$ cat config.mk
export PLATFORM = ihp-sg13g2
export DESIGN_NAME = lsu_arbiter_flat
export DESIGN_NICKNAME = d
export VERILOG_FILES = /design/src/rtl/lsu_arbiter_if.sv /design/src/rtl/lsu_arbiter.sv /design/src/flat_wrapper.sv
export SDC_FILE = /design/constraint.sdc
export NUM_CORES = 1
export LEC_CHECK = 0
export BUFFER_PORTS_ARGS = -buffer_cell sg13g2_buf_2
export CAP_MARGIN = 20
export CORE_UTILIZATION = 47
export DETAILED_ROUTE_END_ITERATION = 8
export PLACE_DENSITY = 0.82
export SETUP_SLACK_MARGIN = 0.02
export SLEW_MARGIN = 20
export SYNTH_ARGS = -nofsm -noshare
export SYNTH_HDL_FRONTEND = slang
export SYNTH_SLANG_ARGS = --single-unit
$ cat constraint.sdc
create_clock -name i_clk -period 1.2 [get_ports i_clk]
set_clock_uncertainty 0.05 [all_clocks]
set_input_delay 0.06 -clock i_clk [delete_from_list [all_inputs] [get_ports i_clk]]
set_output_delay 0.06 -clock i_clk [all_outputs]
set_load 0.01 [all_outputs]
$ cat src/rtl/lsu_arbiter_if.sv
// Bus bundle for lsu_arbiter: two requester ports, the LSU data port and status.
// Lock inputs exist only when LSU_ARB_LOCK_EN is defined.
interface lsu_arbiter_if #(
  parameter int unsigned ADDR_W = 32,
  parameter int unsigned DATA_W = 32
);
  logic              i_req0;
  logic              i_wren0;
  logic [2:0]        i_funct3_0;
  logic [ADDR_W-1:0] i_addr0;
  logic [DATA_W-1:0] i_wdata0;
  logic              o_ack0;
  logic [DATA_W-1:0] o_rdata0;

  logic              i_req1;
  logic              i_wren1;
  logic [2:0]        i_funct3_1;
  logic [ADDR_W-1:0] i_addr1;
  logic [DATA_W-1:0] i_wdata1;
  logic              o_ack1;
  logic [DATA_W-1:0] o_rdata1;

  logic [ADDR_W-1:0] o_lsu_addr;
  logic              o_lsu_wren;
  logic [2:0]        o_lsu_funct3;
  logic [DATA_W-1:0] o_lsu_st_data;
  logic [DATA_W-1:0] i_lsu_ld_data;

  logic              o_busy;
  logic              o_grant_id;

`ifdef LSU_ARB_LOCK_EN
  logic              i_lock0;
  logic              i_lock1;
`endif

  modport slave (
`ifdef LSU_ARB_LOCK_EN
    input  i_lock0, i_lock1,
`endif
    input  i_req0, i_wren0, i_funct3_0, i_addr0, i_wdata0,
    output o_ack0, o_rdata0,
    input  i_req1, i_wren1, i_funct3_1, i_addr1, i_wdata1,
    output o_ack1, o_rdata1,
    output o_lsu_addr, o_lsu_wren, o_lsu_funct3, o_lsu_st_data,
    input  i_lsu_ld_data,
    output o_busy, o_grant_id
  );

  modport master (
`ifdef LSU_ARB_LOCK_EN
    output i_lock0, i_lock1,
`endif
    output i_req0, i_wren0, i_funct3_0, i_addr0, i_wdata0,
    input  o_ack0, o_rdata0,
    output i_req1, i_wren1, i_funct3_1, i_addr1, i_wdata1,
    input  o_ack1, o_rdata1,
    input  o_lsu_addr, o_lsu_wren, o_lsu_funct3, o_lsu_st_data,
    output i_lsu_ld_data,
    input  o_busy, o_grant_id
  );
endinterface

$ cat src/rtl/lsu_arbiter.sv
// Round-robin arbiter sharing one LSU data port between the core (port 0) and a
// debug/DMA master (port 1). Optional grant locking under LSU_ARB_LOCK_EN.
module lsu_arbiter #(
  parameter int unsigned ADDR_W = 32,
  parameter int unsigned DATA_W = 32
) (
  input  logic           i_clk,
  input  logic           i_rst_n,
  lsu_arbiter_if.slave   bus
);

  typedef enum logic [1:0] {IDLE, ACCESS, RESP} state_t;

  state_t            state_q;
  logic              last_q;
  logic              grant_q;
  logic              cmd_wren_q;
  logic [2:0]        cmd_funct3_q;
  logic [ADDR_W-1:0] cmd_addr_q;
  logic [DATA_W-1:0] cmd_wdata_q;
  logic [DATA_W-1:0] resp_q;
  logic [ADDR_W-1:0] lsu_addr_q;
  logic              lsu_wren_q;
  logic              busy_q;
  logic              ack0_q;
  logic              ack1_q;
  logic              lock_q;

  logic              any_req;
  logic              winner_d;
  logic              locked_req;
  logic              served_lock;

  always_comb begin
    any_req    = bus.i_req0 | bus.i_req1;
    locked_req = grant_q ? bus.i_req1 : bus.i_req0;
`ifdef LSU_ARB_LOCK_EN
    served_lock = grant_q ? bus.i_lock1 : bus.i_lock0;
`else
    served_lock = 1'b0;
`endif
    winner_d = (bus.i_req0 & bus.i_req1) ? ~last_q : bus.i_req1;
    // A held lock overrides round-robin as long as the locked port keeps asking.
    if (lock_q && locked_req) begin
      winner_d = grant_q;
    end
  end

  always_ff @(posedge i_clk or negedge i_rst_n) begin
    if (!i_rst_n) begin
      state_q      <= IDLE;
      last_q       <= 1'b1;
      grant_q      <= 1'b0;
      cmd_wren_q   <= 1'b0;
      cmd_funct3_q <= '0;
      cmd_addr_q   <= '0;
      cmd_wdata_q  <= '0;
      resp_q       <= '0;
      lsu_addr_q   <= '0;
      lsu_wren_q   <= 1'b0;
      busy_q       <= 1'b0;
      ack0_q       <= 1'b0;
      ack1_q       <= 1'b0;
      lock_q       <= 1'b0;
    end else begin
      case (state_q)
        IDLE: begin
          if (lock_q && !locked_req) begin
            lock_q <= 1'b0;
          end
          if (any_req) begin
            grant_q    <= winner_d;
            lsu_addr_q <= winner_d ? bus.i_addr1 : bus.i_addr0;
            lsu_wren_q <= winner_d ? bus.i_wren1 : bus.i_wren0;
            cmd_wren_q   <= winner_d ? bus.i_wren1    : bus.i_wren0;
            cmd_funct3_q <= winner_d ? bus.i_funct3_1 : bus.i_funct3_0;
            cmd_addr_q   <= winner_d ? bus.i_addr1    : bus.i_addr0;
            cmd_wdata_q  <= winner_d ? bus.i_wdata1   : bus.i_wdata0;
            busy_q     <= 1'b1;
            state_q    <= ACCESS;
          end
        end
        ACCESS: begin
          resp_q     <= bus.i_lsu_ld_data;
          if (!lock_q) begin
            last_q <= grant_q;
          end
          lsu_addr_q <= '0;
          lsu_wren_q <= 1'b0;
          ack0_q     <= ~grant_q;
          ack1_q     <= grant_q;
          state_q    <= RESP;
        end
        RESP: begin
          lock_q  <= served_lock;
          ack0_q  <= 1'b0;
          ack1_q  <= 1'b0;
          busy_q  <= 1'b0;
          state_q <= IDLE;
        end
        default: begin
          state_q <= IDLE;
        end
      endcase
    end
  end

  assign bus.o_lsu_addr    = lsu_addr_q;
  assign bus.o_lsu_wren    = lsu_wren_q;
  assign bus.o_lsu_funct3  = cmd_funct3_q;
  assign bus.o_lsu_st_data = cmd_wdata_q;
  assign bus.o_ack0        = ack0_q;
  assign bus.o_ack1        = ack1_q;
  assign bus.o_rdata0      = ack0_q ? resp_q : '0;
  assign bus.o_rdata1      = ack1_q ? resp_q : '0;
  assign bus.o_busy        = busy_q;
  assign bus.o_grant_id    = grant_q;

  logic unused_ok;
  assign unused_ok = cmd_wren_q ^ cmd_addr_q[0];

endmodule

$ cat src/flat_wrapper.sv
// flat-port wrapper written by rule: the top's interface ports become plain ports
module lsu_arbiter_flat 
#(
  parameter int unsigned ADDR_W = 32,
  parameter int unsigned DATA_W = 32
)
  (i_clk, i_rst_n, bus_i_req0, bus_i_wren0, bus_i_funct3_0, bus_i_addr0, bus_i_wdata0, bus_o_ack0, bus_o_rdata0, bus_i_req1, bus_i_wren1, bus_i_funct3_1, bus_i_addr1, bus_i_wdata1, bus_o_ack1, bus_o_rdata1, bus_o_lsu_addr, bus_o_lsu_wren, bus_o_lsu_funct3, bus_o_lsu_st_data, bus_i_lsu_ld_data, bus_o_busy, bus_o_grant_id);
  lsu_arbiter_if #(.ADDR_W(ADDR_W), .DATA_W(DATA_W)) bus_i ();
  input  logic i_clk;
  input  logic i_rst_n;
  input wire logic [$bits(bus_i.i_req0)-1:0] bus_i_req0;
  input wire logic [$bits(bus_i.i_wren0)-1:0] bus_i_wren0;
  input wire logic [$bits(bus_i.i_funct3_0)-1:0] bus_i_funct3_0;
  input wire logic [$bits(bus_i.i_addr0)-1:0] bus_i_addr0;
  input wire logic [$bits(bus_i.i_wdata0)-1:0] bus_i_wdata0;
  output wire logic [$bits(bus_i.o_ack0)-1:0] bus_o_ack0;
  output wire logic [$bits(bus_i.o_rdata0)-1:0] bus_o_rdata0;
  input wire logic [$bits(bus_i.i_req1)-1:0] bus_i_req1;
  input wire logic [$bits(bus_i.i_wren1)-1:0] bus_i_wren1;
  input wire logic [$bits(bus_i.i_funct3_1)-1:0] bus_i_funct3_1;
  input wire logic [$bits(bus_i.i_addr1)-1:0] bus_i_addr1;
  input wire logic [$bits(bus_i.i_wdata1)-1:0] bus_i_wdata1;
  output wire logic [$bits(bus_i.o_ack1)-1:0] bus_o_ack1;
  output wire logic [$bits(bus_i.o_rdata1)-1:0] bus_o_rdata1;
  output wire logic [$bits(bus_i.o_lsu_addr)-1:0] bus_o_lsu_addr;
  output wire logic [$bits(bus_i.o_lsu_wren)-1:0] bus_o_lsu_wren;
  output wire logic [$bits(bus_i.o_lsu_funct3)-1:0] bus_o_lsu_funct3;
  output wire logic [$bits(bus_i.o_lsu_st_data)-1:0] bus_o_lsu_st_data;
  input wire logic [$bits(bus_i.i_lsu_ld_data)-1:0] bus_i_lsu_ld_data;
  output wire logic [$bits(bus_i.o_busy)-1:0] bus_o_busy;
  output wire logic [$bits(bus_i.o_grant_id)-1:0] bus_o_grant_id;
  assign bus_i.i_req0 = bus_i_req0;
  assign bus_i.i_wren0 = bus_i_wren0;
  assign bus_i.i_funct3_0 = bus_i_funct3_0;
  assign bus_i.i_addr0 = bus_i_addr0;
  assign bus_i.i_wdata0 = bus_i_wdata0;
  assign bus_o_ack0 = bus_i.o_ack0;
  assign bus_o_rdata0 = bus_i.o_rdata0;
  assign bus_i.i_req1 = bus_i_req1;
  assign bus_i.i_wren1 = bus_i_wren1;
  assign bus_i.i_funct3_1 = bus_i_funct3_1;
  assign bus_i.i_addr1 = bus_i_addr1;
  assign bus_i.i_wdata1 = bus_i_wdata1;
  assign bus_o_ack1 = bus_i.o_ack1;
  assign bus_o_rdata1 = bus_i.o_rdata1;
  assign bus_o_lsu_addr = bus_i.o_lsu_addr;
  assign bus_o_lsu_wren = bus_i.o_lsu_wren;
  assign bus_o_lsu_funct3 = bus_i.o_lsu_funct3;
  assign bus_o_lsu_st_data = bus_i.o_lsu_st_data;
  assign bus_i.i_lsu_ld_data = bus_i_lsu_ld_data;
  assign bus_o_busy = bus_i.o_busy;
  assign bus_o_grant_id = bus_i.o_grant_id;
  lsu_arbiter #(.ADDR_W(ADDR_W), .DATA_W(DATA_W)) u_core (.i_clk(i_clk), .i_rst_n(i_rst_n), .bus(bus_i));
endmodule
==> results_dict.tcl, run 1 <==
set metrics [dict create \
    outcome "complete, but fails checks" \
    io_buffers 307 \
    firstDrtPassIters 5 \
    htree_levels 4 \
    grt_pass1_wl_um 49400 \
    r2r_slack_ns 0.08 \
    hpwl_um 21400 \
    synth_compound_area_frac 0.0804 \
    swShare 0.279 \
    p_comb_frac 0.350 \
    num_vias 6526 \
    final_nets 1257 \
    cts_inserted_buffers 17 \
    tightestPinTransition_ns 0.250 \
    yosysTopAreaCell "dfrbpq_1" \
    tns_ns 0 \
    synth_flop_cell "dfrbpq_1" \
    track_usage 0.142 \
    core_area_um2 19900 \
    clkSlewWorstSetupHoldPaths_ns 0.03 \
    rsz0062_at_grt "no" \
    min_path_type "primary input to register" \
    power.density_nw_per_um2 1030 \
    synth_comb_area_leader "simple AND/OR/NAND/NOR gates" \
    endpoint_kind "register" \
    gp_congestion 0.610 \
    period_needed_ns 1.12 \
    num_antenna_cells 0 \
    wl_metal4_um 3930 \
    synth-simple-area-share 0.218 \
    design_area_um2 16200 \
    fmax_mhz 890 \
    syn_nets 720 \
    cts.path.max_buffers 2 \
    initial_core_util 0.482 \
    reg2reg_depth 6 \
    clock_power_share 0.182 \
    layout_common_cells "334 x buf_2, 169 x dlygate4sd3_1, 105 x dfrbpq_1" \
    cp-start-kind "register" \
    tritoncts "done" \
    cts-root-buf "buf_8" \
    required_ns 1.31 \
    die_area_um2 31700 \
    slew_headroom 0.900 \
    syn2layout_area_growth_pct 68.7 \
    wl_per_cell_um 32.1 \
    cp-endpoint "u_core.bus.o_lsu_st_data[26]" \
    viasPerCell 6.00 \
    path_max_fanout 7 \
    ys_ff_latch 107 \
    antenna_found_initial 0 \
    crit_path_start "u_core.state_q[0]" \
    r2r_start "u_core.state_q[0]" \
    overflow 0 \
    muxShareOfSynthArea 0.0604 \
    clock_latency_ns 0.29 \
    die_y_um 178 \
    drv_cap 0 \
    pin_count 308 \
    grt_pass1_vias 6391 \
    power.switching_mw 4.65 \
    p_int_mw 12.0 \
    power_leakage_nw 425 \
    slew_viol_final 0 \
    synthXorXnorAreaFrac 0 \
    r2r_end "u_core.bus.o_lsu_st_data[26]" \
    fill_cells 685 \
    drive_gt1_frac 0.345 \
    seq_area_frac_synth 0.545 \
    die_x_um 178 \
    syn_area_per_cell_um2 17.6 \
    wl_um 35000 \
    drtIter0Drc 520 \
    cts.sinks 107 \
    postPlaceCellArea_um2 12700 \
    violations "fanout limit" \
    layout_commonest_cell "buf_2" \
    syn-cell-area_um2 9620 \
    worstPathArrival_ns 1.24 \
    seq_power_share 0.468 \
    yosysTopAreaCellShare 0.545 \
    grt_max_degree 17 \
    final-setup-viol-count 0 \
    ir_drop_v 0.0166 \
    finalHoldViolations 0 \
    synth_cells 548 \
    drc 0 \
    yosysWarnings 1 \
    ant_nets 0 \
    drv_fanout 1 \
    period_share 0.937 \
    wl_metal2_um 17500 \
    ys_types 21 \
    crit_type "register to register" \
    tapCellCount 0 \
    metal3_length_um 13500 \
    cts_setup_buffers 0 \
    fp-row-count 37 \
    synth_area_leaders "dfrbpq_1 55%, nand3_1 9.5%, and2_1 6.2%" \
]
==> timing repair <==
item                                   CTS  global route
hold buffers                           169             0
resized for setup                        0             8
endpoints found under the hold margin  102             0
setup endpoints to repair                0            42
==> per-stage QoR <==
stage                     total power, mW  worst slack, ns  hold WS (ns)  std cells   util
after floorplan                      10.8            0.252         0.107        548      -
after CTS                            16.4           0.0468     0.0000771       1088  0.813
after global routing                 17.4           0.0206        0.0168       1088  0.814
after global placement               12.8            0.159         0.182        897  0.636
final                                16.7           0.0762        0.0270       1088  0.814
after detailed placement             13.0           0.0838         0.183        897  0.636
==> cell usage after synthesis, types with 3 or more instances <==
cell      instances
buf_1            10
inv_1            35
dfrbpq_1        107
and2_1           66
mux2_1           32
a21oi_1          39
nor2_1            5
nand3_1         101
o21ai_1           3
buf_2            20
buf_8            10
nand2_1          70
a22oi_1          35
buf_4             6
buf_16            3
==> area by class of cell <==
type,count,area (um^2),share of cell area
clock buffer,17,749,0.0462
timing repair buffer,567,6540,0.403
clock inverter,5,27.2,0.00168
sequential,107,5250,0.323
multi-input combinational,355,3450,0.213
inverter,37,216,0.0133
==> worst max-delay path, cell delays in order (launching register included) <==
cell and delay (ns):
dfrbpq_1 0.22, or3_1 0.17, buf_4 0.11, buf_1 0.11, buf_1 0.14, a21oi_1 0.12, a22oi_1 0.08
==> metal layers <==
metal	part of all wire	vias to the layer above	GRT usage
Metal4	0.11	10	0.0361
Metal2	0.50	3049	0.366
Metal5	0.00080	-	0
Metal1	-	3007	-
Metal3	0.39	460	0.189
==> state kept, by name, indices dropped and copies added, names as in the netlist <==
signal                    flops
u_core.bus.o_lsu_addr        32
u_core.bus.o_lsu_st_data     32
u_core.resp_q                32
u_core.bus.o_lsu_funct3       3
u_core.state_q                2
u_core.bus.o_ack0             1
u_core.bus.o_ack1             1
u_core.bus.o_busy             1
u_core.bus.o_grant_id         1
u_core.bus.o_lsu_wren         1
u_core.last_q                 1
==> power groups by stage <==
| stage | logic (mW) | registers [mW] | clock network [mW] |
|---|---|---|---|
| 2_1_floorplan | 2.98 | 7.79 | 0 |
| 3_3_place_gp | 5.09 | 7.75 | 0 |
| 3_5_place_dp | 5.19 | 7.77 | 0 |
| 4_1_cts | 5.55 | 7.74 | 3.06 |
| 5_1_grt | 6.24 | 7.94 | 3.19 |
| 6_report | 5.84 | 7.82 | 3.04 |
==> cell families after synthesis <==
kind of cell,after synthesis
DFF,107
muxes,32
buffers and inverters,86
and+or+nand+nor,245
AOI/OAI and AO/OA,78
==> how the worst min path moves through the flow <==
stage / startpoint / to / slack, ns / cells after the start
2_1_floorplan: i_rst_n / u_core.bus.o_ack0 / 0.11 / 0
3_3_place_gp: bus_i_wdata0[20] / u_core.bus.o_lsu_st_data[20] / 0.18 / 3
3_5_place_dp: bus_i_wdata0[24] / u_core.bus.o_lsu_st_data[24] / 0.18 / 3
4_1_cts: bus_i_req0 / u_core.bus.o_busy / 0.00008 / 5
5_1_grt: bus_i_req0 / u_core.bus.o_busy / 0.02 / 5
6_report: bus_i_req0 / u_core.bus.o_busy / 0.03 / 5
Note: power is estimated with default switching activity, not from simulation.
==> run 2, diff against run 1 <==
Settings changed: PLACE_DENSITY 0.82 to 0.89.
==> run 2 against run 1 <==
Net effect:
- the run still ends with fanout limit unresolved
- sequential share of layout area is 0.30 points higher
- global-route usage is 0.58 points higher
- flip-flop and latch count stayed put
- die area stayed put
- hold slack worse by 0.0020 ns
- sequential power hardly changed
==> results_dict.tcl, run 2 (synthesis gave the netlist of run 1 again) <==
set metrics [dict create \
    seq_power_share 0.470 \
    cp-start-kind "register" \
    cts.path.max_buffers 2 \
    num_vias 6665 \
    slew_viol_final 0 \
    cts_inserted_buffers 17 \
    tns_ns 0 \
    drc 0 \
    final_nets 1262 \
    core_area_um2 19900 \
    final-setup-viol-count 0 \
    htree_levels 4 \
    power.switching_mw 4.66 \
    die_y_um 178 \
    violations "fanout limit" \
    cts-root-buf "buf_8" \
    drive_gt1_frac 0.333 \
    cts.sinks 107 \
    crit_type "register to register" \
    initial_core_util 0.482 \
    syn2layout_area_growth_pct 67.1 \
    num_antenna_cells 0 \
    tritoncts "done" \
    clock_latency_ns 0.29 \
    hpwl_um 22100 \
    outcome "complete, but fails checks" \
    clkSlewWorstSetupHoldPaths_ns 0.03 \
    utilization 0.806 \
    grt_max_degree 17 \
    drtIter0Drc 614 \
    overflow 0 \
    cts_setup_buffers 0 \
    metal3_length_um 14100 \
    required_ns 1.31 \
    fp-row-count 37 \
    dp_cells 903 \
    grt_pass1_wl_um 51500 \
    period_share 0.954 \
    period_needed_ns 1.15 \
    gp_congestion 0.620 \
    p_int_mw 12.0 \
    min_path_type "primary input to register" \
    viasPerCell 6.10 \
    wl_metal2_um 17500 \
    p_comb_frac 0.348 \
    die_x_um 178 \
    seqCellArea_um2 5250 \
    fmax_mhz 873 \
    drv_cap 0 \
    grt_pass1_vias 6670 \
    die_area_um2 31700 \
    wl_metal4_um 4070 \
    drv_fanout 1 \
    power.density_nw_per_um2 1030 \
    layout_commonest_cell "buf_2" \
    tightestPinTransition_ns 0.240 \
    io_buffers 307 \
    endpoint_kind "register" \
    track_usage 0.148 \
    ant_nets 0 \
    wl_per_cell_um 32.7 \
    firstDrtPassIters 5 \
    wl_um 35700 \
    stdcell_count 1093 \
    ir_drop_v 0.0176 \
    finalHoldViolations 0 \
    swShare 0.281 \
    tapCellCount 0 \
    rsz0062_at_grt "no" \
    multiInputGateArea_um2 3450 \
    slew_headroom 0.904 \
    layout_common_cells "331 x buf_2, 168 x dlygate4sd3_1, 105 x dfrbpq_1" \
    fill_cells 646 \
    antenna_found_initial 0 \
    hold_ws_ns 0.0249 \
    clock_power_share 0.182 \
    power_leakage_nw 436 \
    path_max_fanout 8 \
    pin_count 308 \
    worstPathArrival_ns 1.26 \
]
==> run 2: cell count changes in the layout (fill, tap and decap cells not counted) <==
cell           previous run  this run
buf_1                    45        63
buf_2                   334       331
buf_4                     3         6
buf_8                    17         5
dlygate4sd3_1           169       168
or3_1                     1         0
or3_2                     0         1
==> run 2: metrics by stage <==
step	cell area (um^2)	total power [mW]	setup slack, ns
detailed placement	12500	12.9	0.0807
global route	16100	17.3	0.0103
floorplan	9620	10.8	0.252
global placement	12500	12.7	0.128
finish	16100	16.6	0.0547
CTS	16000	16.3	0.0275
==> run 2: layer usage <==
| layer | share of wire | global-route usage |
|---|---|---|
| Metal2 | 0.49 | 0.378 |
| Metal3 | 0.39 | 0.201 |
| Metal4 | 0.11 | 0.0344 |
| Metal5 | 0.00062 | 0 |
==> run 2: layout make-up <==
class	count	area share
timing repair buffer	572	0.397
sequential	107	0.326
clock buffer	17	0.0466
inverter	37	0.0134
clock inverter	5	0.00169
multi-input combinational	355	0.215
==> run 2: critical path, stage by stage (launching register included) <==
cell	delay (ns)
dfrbpq_1	0.22
or3_2	0.25
buf_4	0.12
buf_1	0.16
a21oi_1	0.13
a22oi_1	0.09
==> run 2: final timing paths <==
check,from,to,slack [ns],cells after the start
max,u_core.state_q[0],u_core.bus.o_lsu_st_data[29],0.05,5
min,bus_i_req0,u_core.bus.o_busy,0.02,5
max reg2reg,u_core.state_q[0],u_core.bus.o_lsu_st_data[29],0.05,5
min reg2reg,u_core.bus.o_lsu_funct3[0],u_core.bus.o_lsu_funct3[0],0.25,2
max in group asynchronous,i_rst_n,u_core.resp_q[7],0.63,4
min in group asynchronous,i_rst_n,u_core.bus.o_lsu_addr[14],0.05,2
==> run 2: what timing repair did <==
item | 4_1_cts | 5_1_grt
endpoints found under the hold margin | 100 | 0
hold buffers | 168 | 0
gates resized for setup | 1 | 17
pin swaps | 0 | 3
endpoints found under the setup margin | 1 | 56
==> run 2: power by group through the flow <==
stage	clock network (mW)	registers [mW]	logic (mW)
2_1_floorplan	0	7.79	2.98
5_1_grt	3.19	7.93	6.21
6_report	3.02	7.81	5.79
4_1_cts	3.05	7.75	5.48
3_3_place_gp	0	7.71	4.98
3_5_place_dp	0	7.78	5.10
==> run 3, diff against run 2 <==
Settings changed: ABC_AREA from default to 1, CORE_UTILIZATION 47 to 50, PLACE_DENSITY 0.89 to 0.9.
==> run 3 against run 2 <==
Net effect:
- count of clock-buffer cells in the layout stayed put
- the run still ends with fanout limit unresolved
- register-to-register slack better by 0.04 ns
- critical endpoint is now bus_o_rdata0[6]
- via count is 17% higher
- core utilization is 2.8 points lower
- hold slack worse by 0.013 ns
- flip-flop and latch count stayed put
- die area is 7.9% higher
- cell area is 6.5% higher
- non-clock buffer count is 21 lower
- cell count is 23% higher
- synthesized cell count is 49% higher
==> results_dict.tcl, run 3 <==
set metrics [dict create \
    outcome "complete, but fails checks" \
    violations "fanout limit" \
    cts.path.max_buffers 2 \
    design_area_um2 17100 \
    final-setup-viol-count 0 \
    grt_pass1_wl_um 56200 \
    path_buf_inv 4 \
    gp_congestion 0.599 \
    grt_max_degree 17 \
    cts.sinks 107 \
    fp-row-count 39 \
    yosysTopAreaCellShare 0.466 \
    worst_slack_ns 0.0304 \
    slew_viol_final 0 \
    io_buffers 307 \
    syn_nets 991 \
    finalHoldViolations 0 \
    tritoncts "done" \
    period_needed_ns 1.17 \
    cts_inserted_buffers 17 \
    wl_metal2_um 19800 \
    num_antenna_cells 0 \
    ys_ff_latch 107 \
    tapCellCount 0 \
    viasPerCell 5.81 \
    initial_core_util 0.511 \
    crit_top_cell "buf_2" \
    synth_area_leaders "dfrbpq_1 47%, nand2_1 17%, nand3_1 11%" \
    cp_cell_sequence "buf_4 -> buf_2 -> nand2_1 -> inv_1 -> buf_2" \
    htree_levels 4 \
    critPathSlowestCell "dfrbpq_2" \
    synth_flop_cell "dfrbpq_1" \
    layout_common_cells "324 x buf_2, 261 x nand2_1, 209 x inv_1" \
    drv_cap 0 \
    die_area_um2 34200 \
    required_ns 1.09 \
    postPlaceCellArea_um2 14000 \
    firstDrtPassIters 5 \
    drive_gt1_frac 0.276 \
    synth.most_common_cell "nand2_1" \
    hpwl_um 24200 \
    clkSlewWorstSetupHoldPaths_ns 0.03 \
    synth_cells 819 \
    ir_drop_v 0.0329 \
    yosysWarnings 1 \
    power.density_nw_per_um2 1020 \
    overflow 0 \
    antenna_found_initial 0 \
    drtIter0Drc 810 \
    critical-path-max-stage-delay_ns 0.23 \
    core_area_um2 22000 \
    cts-root-buf "buf_8" \
    clock_latency_ns 0.29 \
    wl_metal4_um 5530 \
    pin_count 308 \
    metal3_length_um 15200 \
    ys_types 19 \
    crit_type "register to output pin" \
    die_x_um 185 \
    wl_per_cell_um 30.2 \
    syn-cell-area_um2 11200 \
    syn2layout_area_growth_pct 52.4 \
    yosys-top-cells-count "261 x nand2_1, 204 x inv_1, 136 x nand3_1" \
    track_usage 0.150 \
    min_path_type "primary input to register" \
    wl_um 40600 \
    path_max_fanout 8 \
    final_nets 1511 \
    cp-start-kind "register" \
    ant_nets 0 \
    drc 0 \
    period_share 0.975 \
    layout_commonest_cell "buf_2" \
    drv_fanout 1 \
    worstPathArrival_ns 1.06 \
    fmax_mhz 855 \
    yosysTopAreaCell "dfrbpq_1" \
    syn_area_per_cell_um2 13.7 \
    slew_headroom 0.897 \
    die_y_um 185 \
    seq_area_frac_synth 0.466 \
    num_vias 7796 \
    path_delay_family "buffers and inverters" \
    grt_pass1_vias 7349 \
    place_ws_ns 0.106 \
    tightestPinTransition_ns 0.257 \
    endpoint_kind "output pin" \
    power_leakage_nw 497 \
]
-- run 3: cell types whose count changed after synthesis, moves of 14 or more --
cell	delta
a21oi_1	-38
a22oi_1	-35
and2_1	-66
buf_8	+14
inv_1	+169
nand2_1	+191
nand3_1	+35
-- run 3: per-layer routing --
metal | part of all wire | GRT usage | vias up
Metal3 | 0.37 | 0.195 | 632
Metal2 | 0.49 | 0.388 | 3602
Metal5 | 0.0016 | 0.000832 | -
Metal4 | 0.14 | 0.0412 | 16
Metal1 | - | - | 3546
-- run 3: through the flow --
stage                util  setup TNS (ns)  instances  hold WS [ns]  power [mW]
finish              0.778               0       1342        0.0115        17.5
CTS                 0.775               0       1338      0.000449        17.0
detailed placement  0.636               0       1176         0.204        13.7
floorplan               -               0        819         0.107        11.4
global placement    0.636               0       1176         0.202        13.5
global route        0.778         -0.0109       1342       0.00907        18.3
-- run 3: cells by family (layout without fill, tap and decap cells) --
logic type | after synthesis | count (layout) | share of synthesized area
multiplexers | 32 | 32 | 0.0517
AND/OR/NAND/NOR | 420 | 420 | 0.299
flip-flops | 107 | 107 | 0.466
AO/OA/AOI/OAI | 4 | 4 | 0.00323
buffers and inverters | 256 | 779 | 0.180
-- run 3: path summary, 6_finish.rpt --
check / start / endpoint / slack (ns) / cells past startpoint
max: u_core.bus.o_ack0 / bus_o_rdata0[6] / 0.03 / 5
min: bus_i_addr1[11] / u_core.bus.o_lsu_addr[11] / 0.01 / 5
min reg2reg: u_core.bus.o_lsu_addr[5] / u_core.bus.o_lsu_addr[5] / 0.24 / 2
min in group asynchronous: i_rst_n / u_core.bus.o_lsu_addr[11] / 0.06 / 2
max in group asynchronous: i_rst_n / u_core.bus.o_lsu_st_data[6] / 0.62 / 3
max reg2reg: u_core.state_q[1] / u_core.resp_q[30] / 0.09 / 4
-- run 3: what timing repair did --
item / 4_1_cts / 5_1_grt
pin swaps: 0 / 0
endpoints found under the hold margin: 98 / 1
gates resized for setup: 2 / 7
hold buffers: 140 / 1
setup endpoints to repair: 15 / 23
setup buffers: 0 / 3
-- run 3: worst register-to-register path, stage delays in order (launching register included) --
cell      delay, ns
dfrbpq_1       0.18
inv_1          0.07
nand2_1        0.24
buf_1          0.26
mux2_1         0.19
-- run 3: final cells by class --
type                    count  area [um^2]
repair buffers            551         5990
clock buffers              17          749
multi-input cells         456         3980
inverters                 206         1140
flip-flops and latches    107         5250
clock inverters             5         27.2
fillers                   783         4880
-- run 3: report_power, final --
part           switching, mW  internal (mW)  total, mW
combinational           3.46           2.98       6.45
clock                   1.07           2.01       3.08
sequential             0.804           7.21       8.02
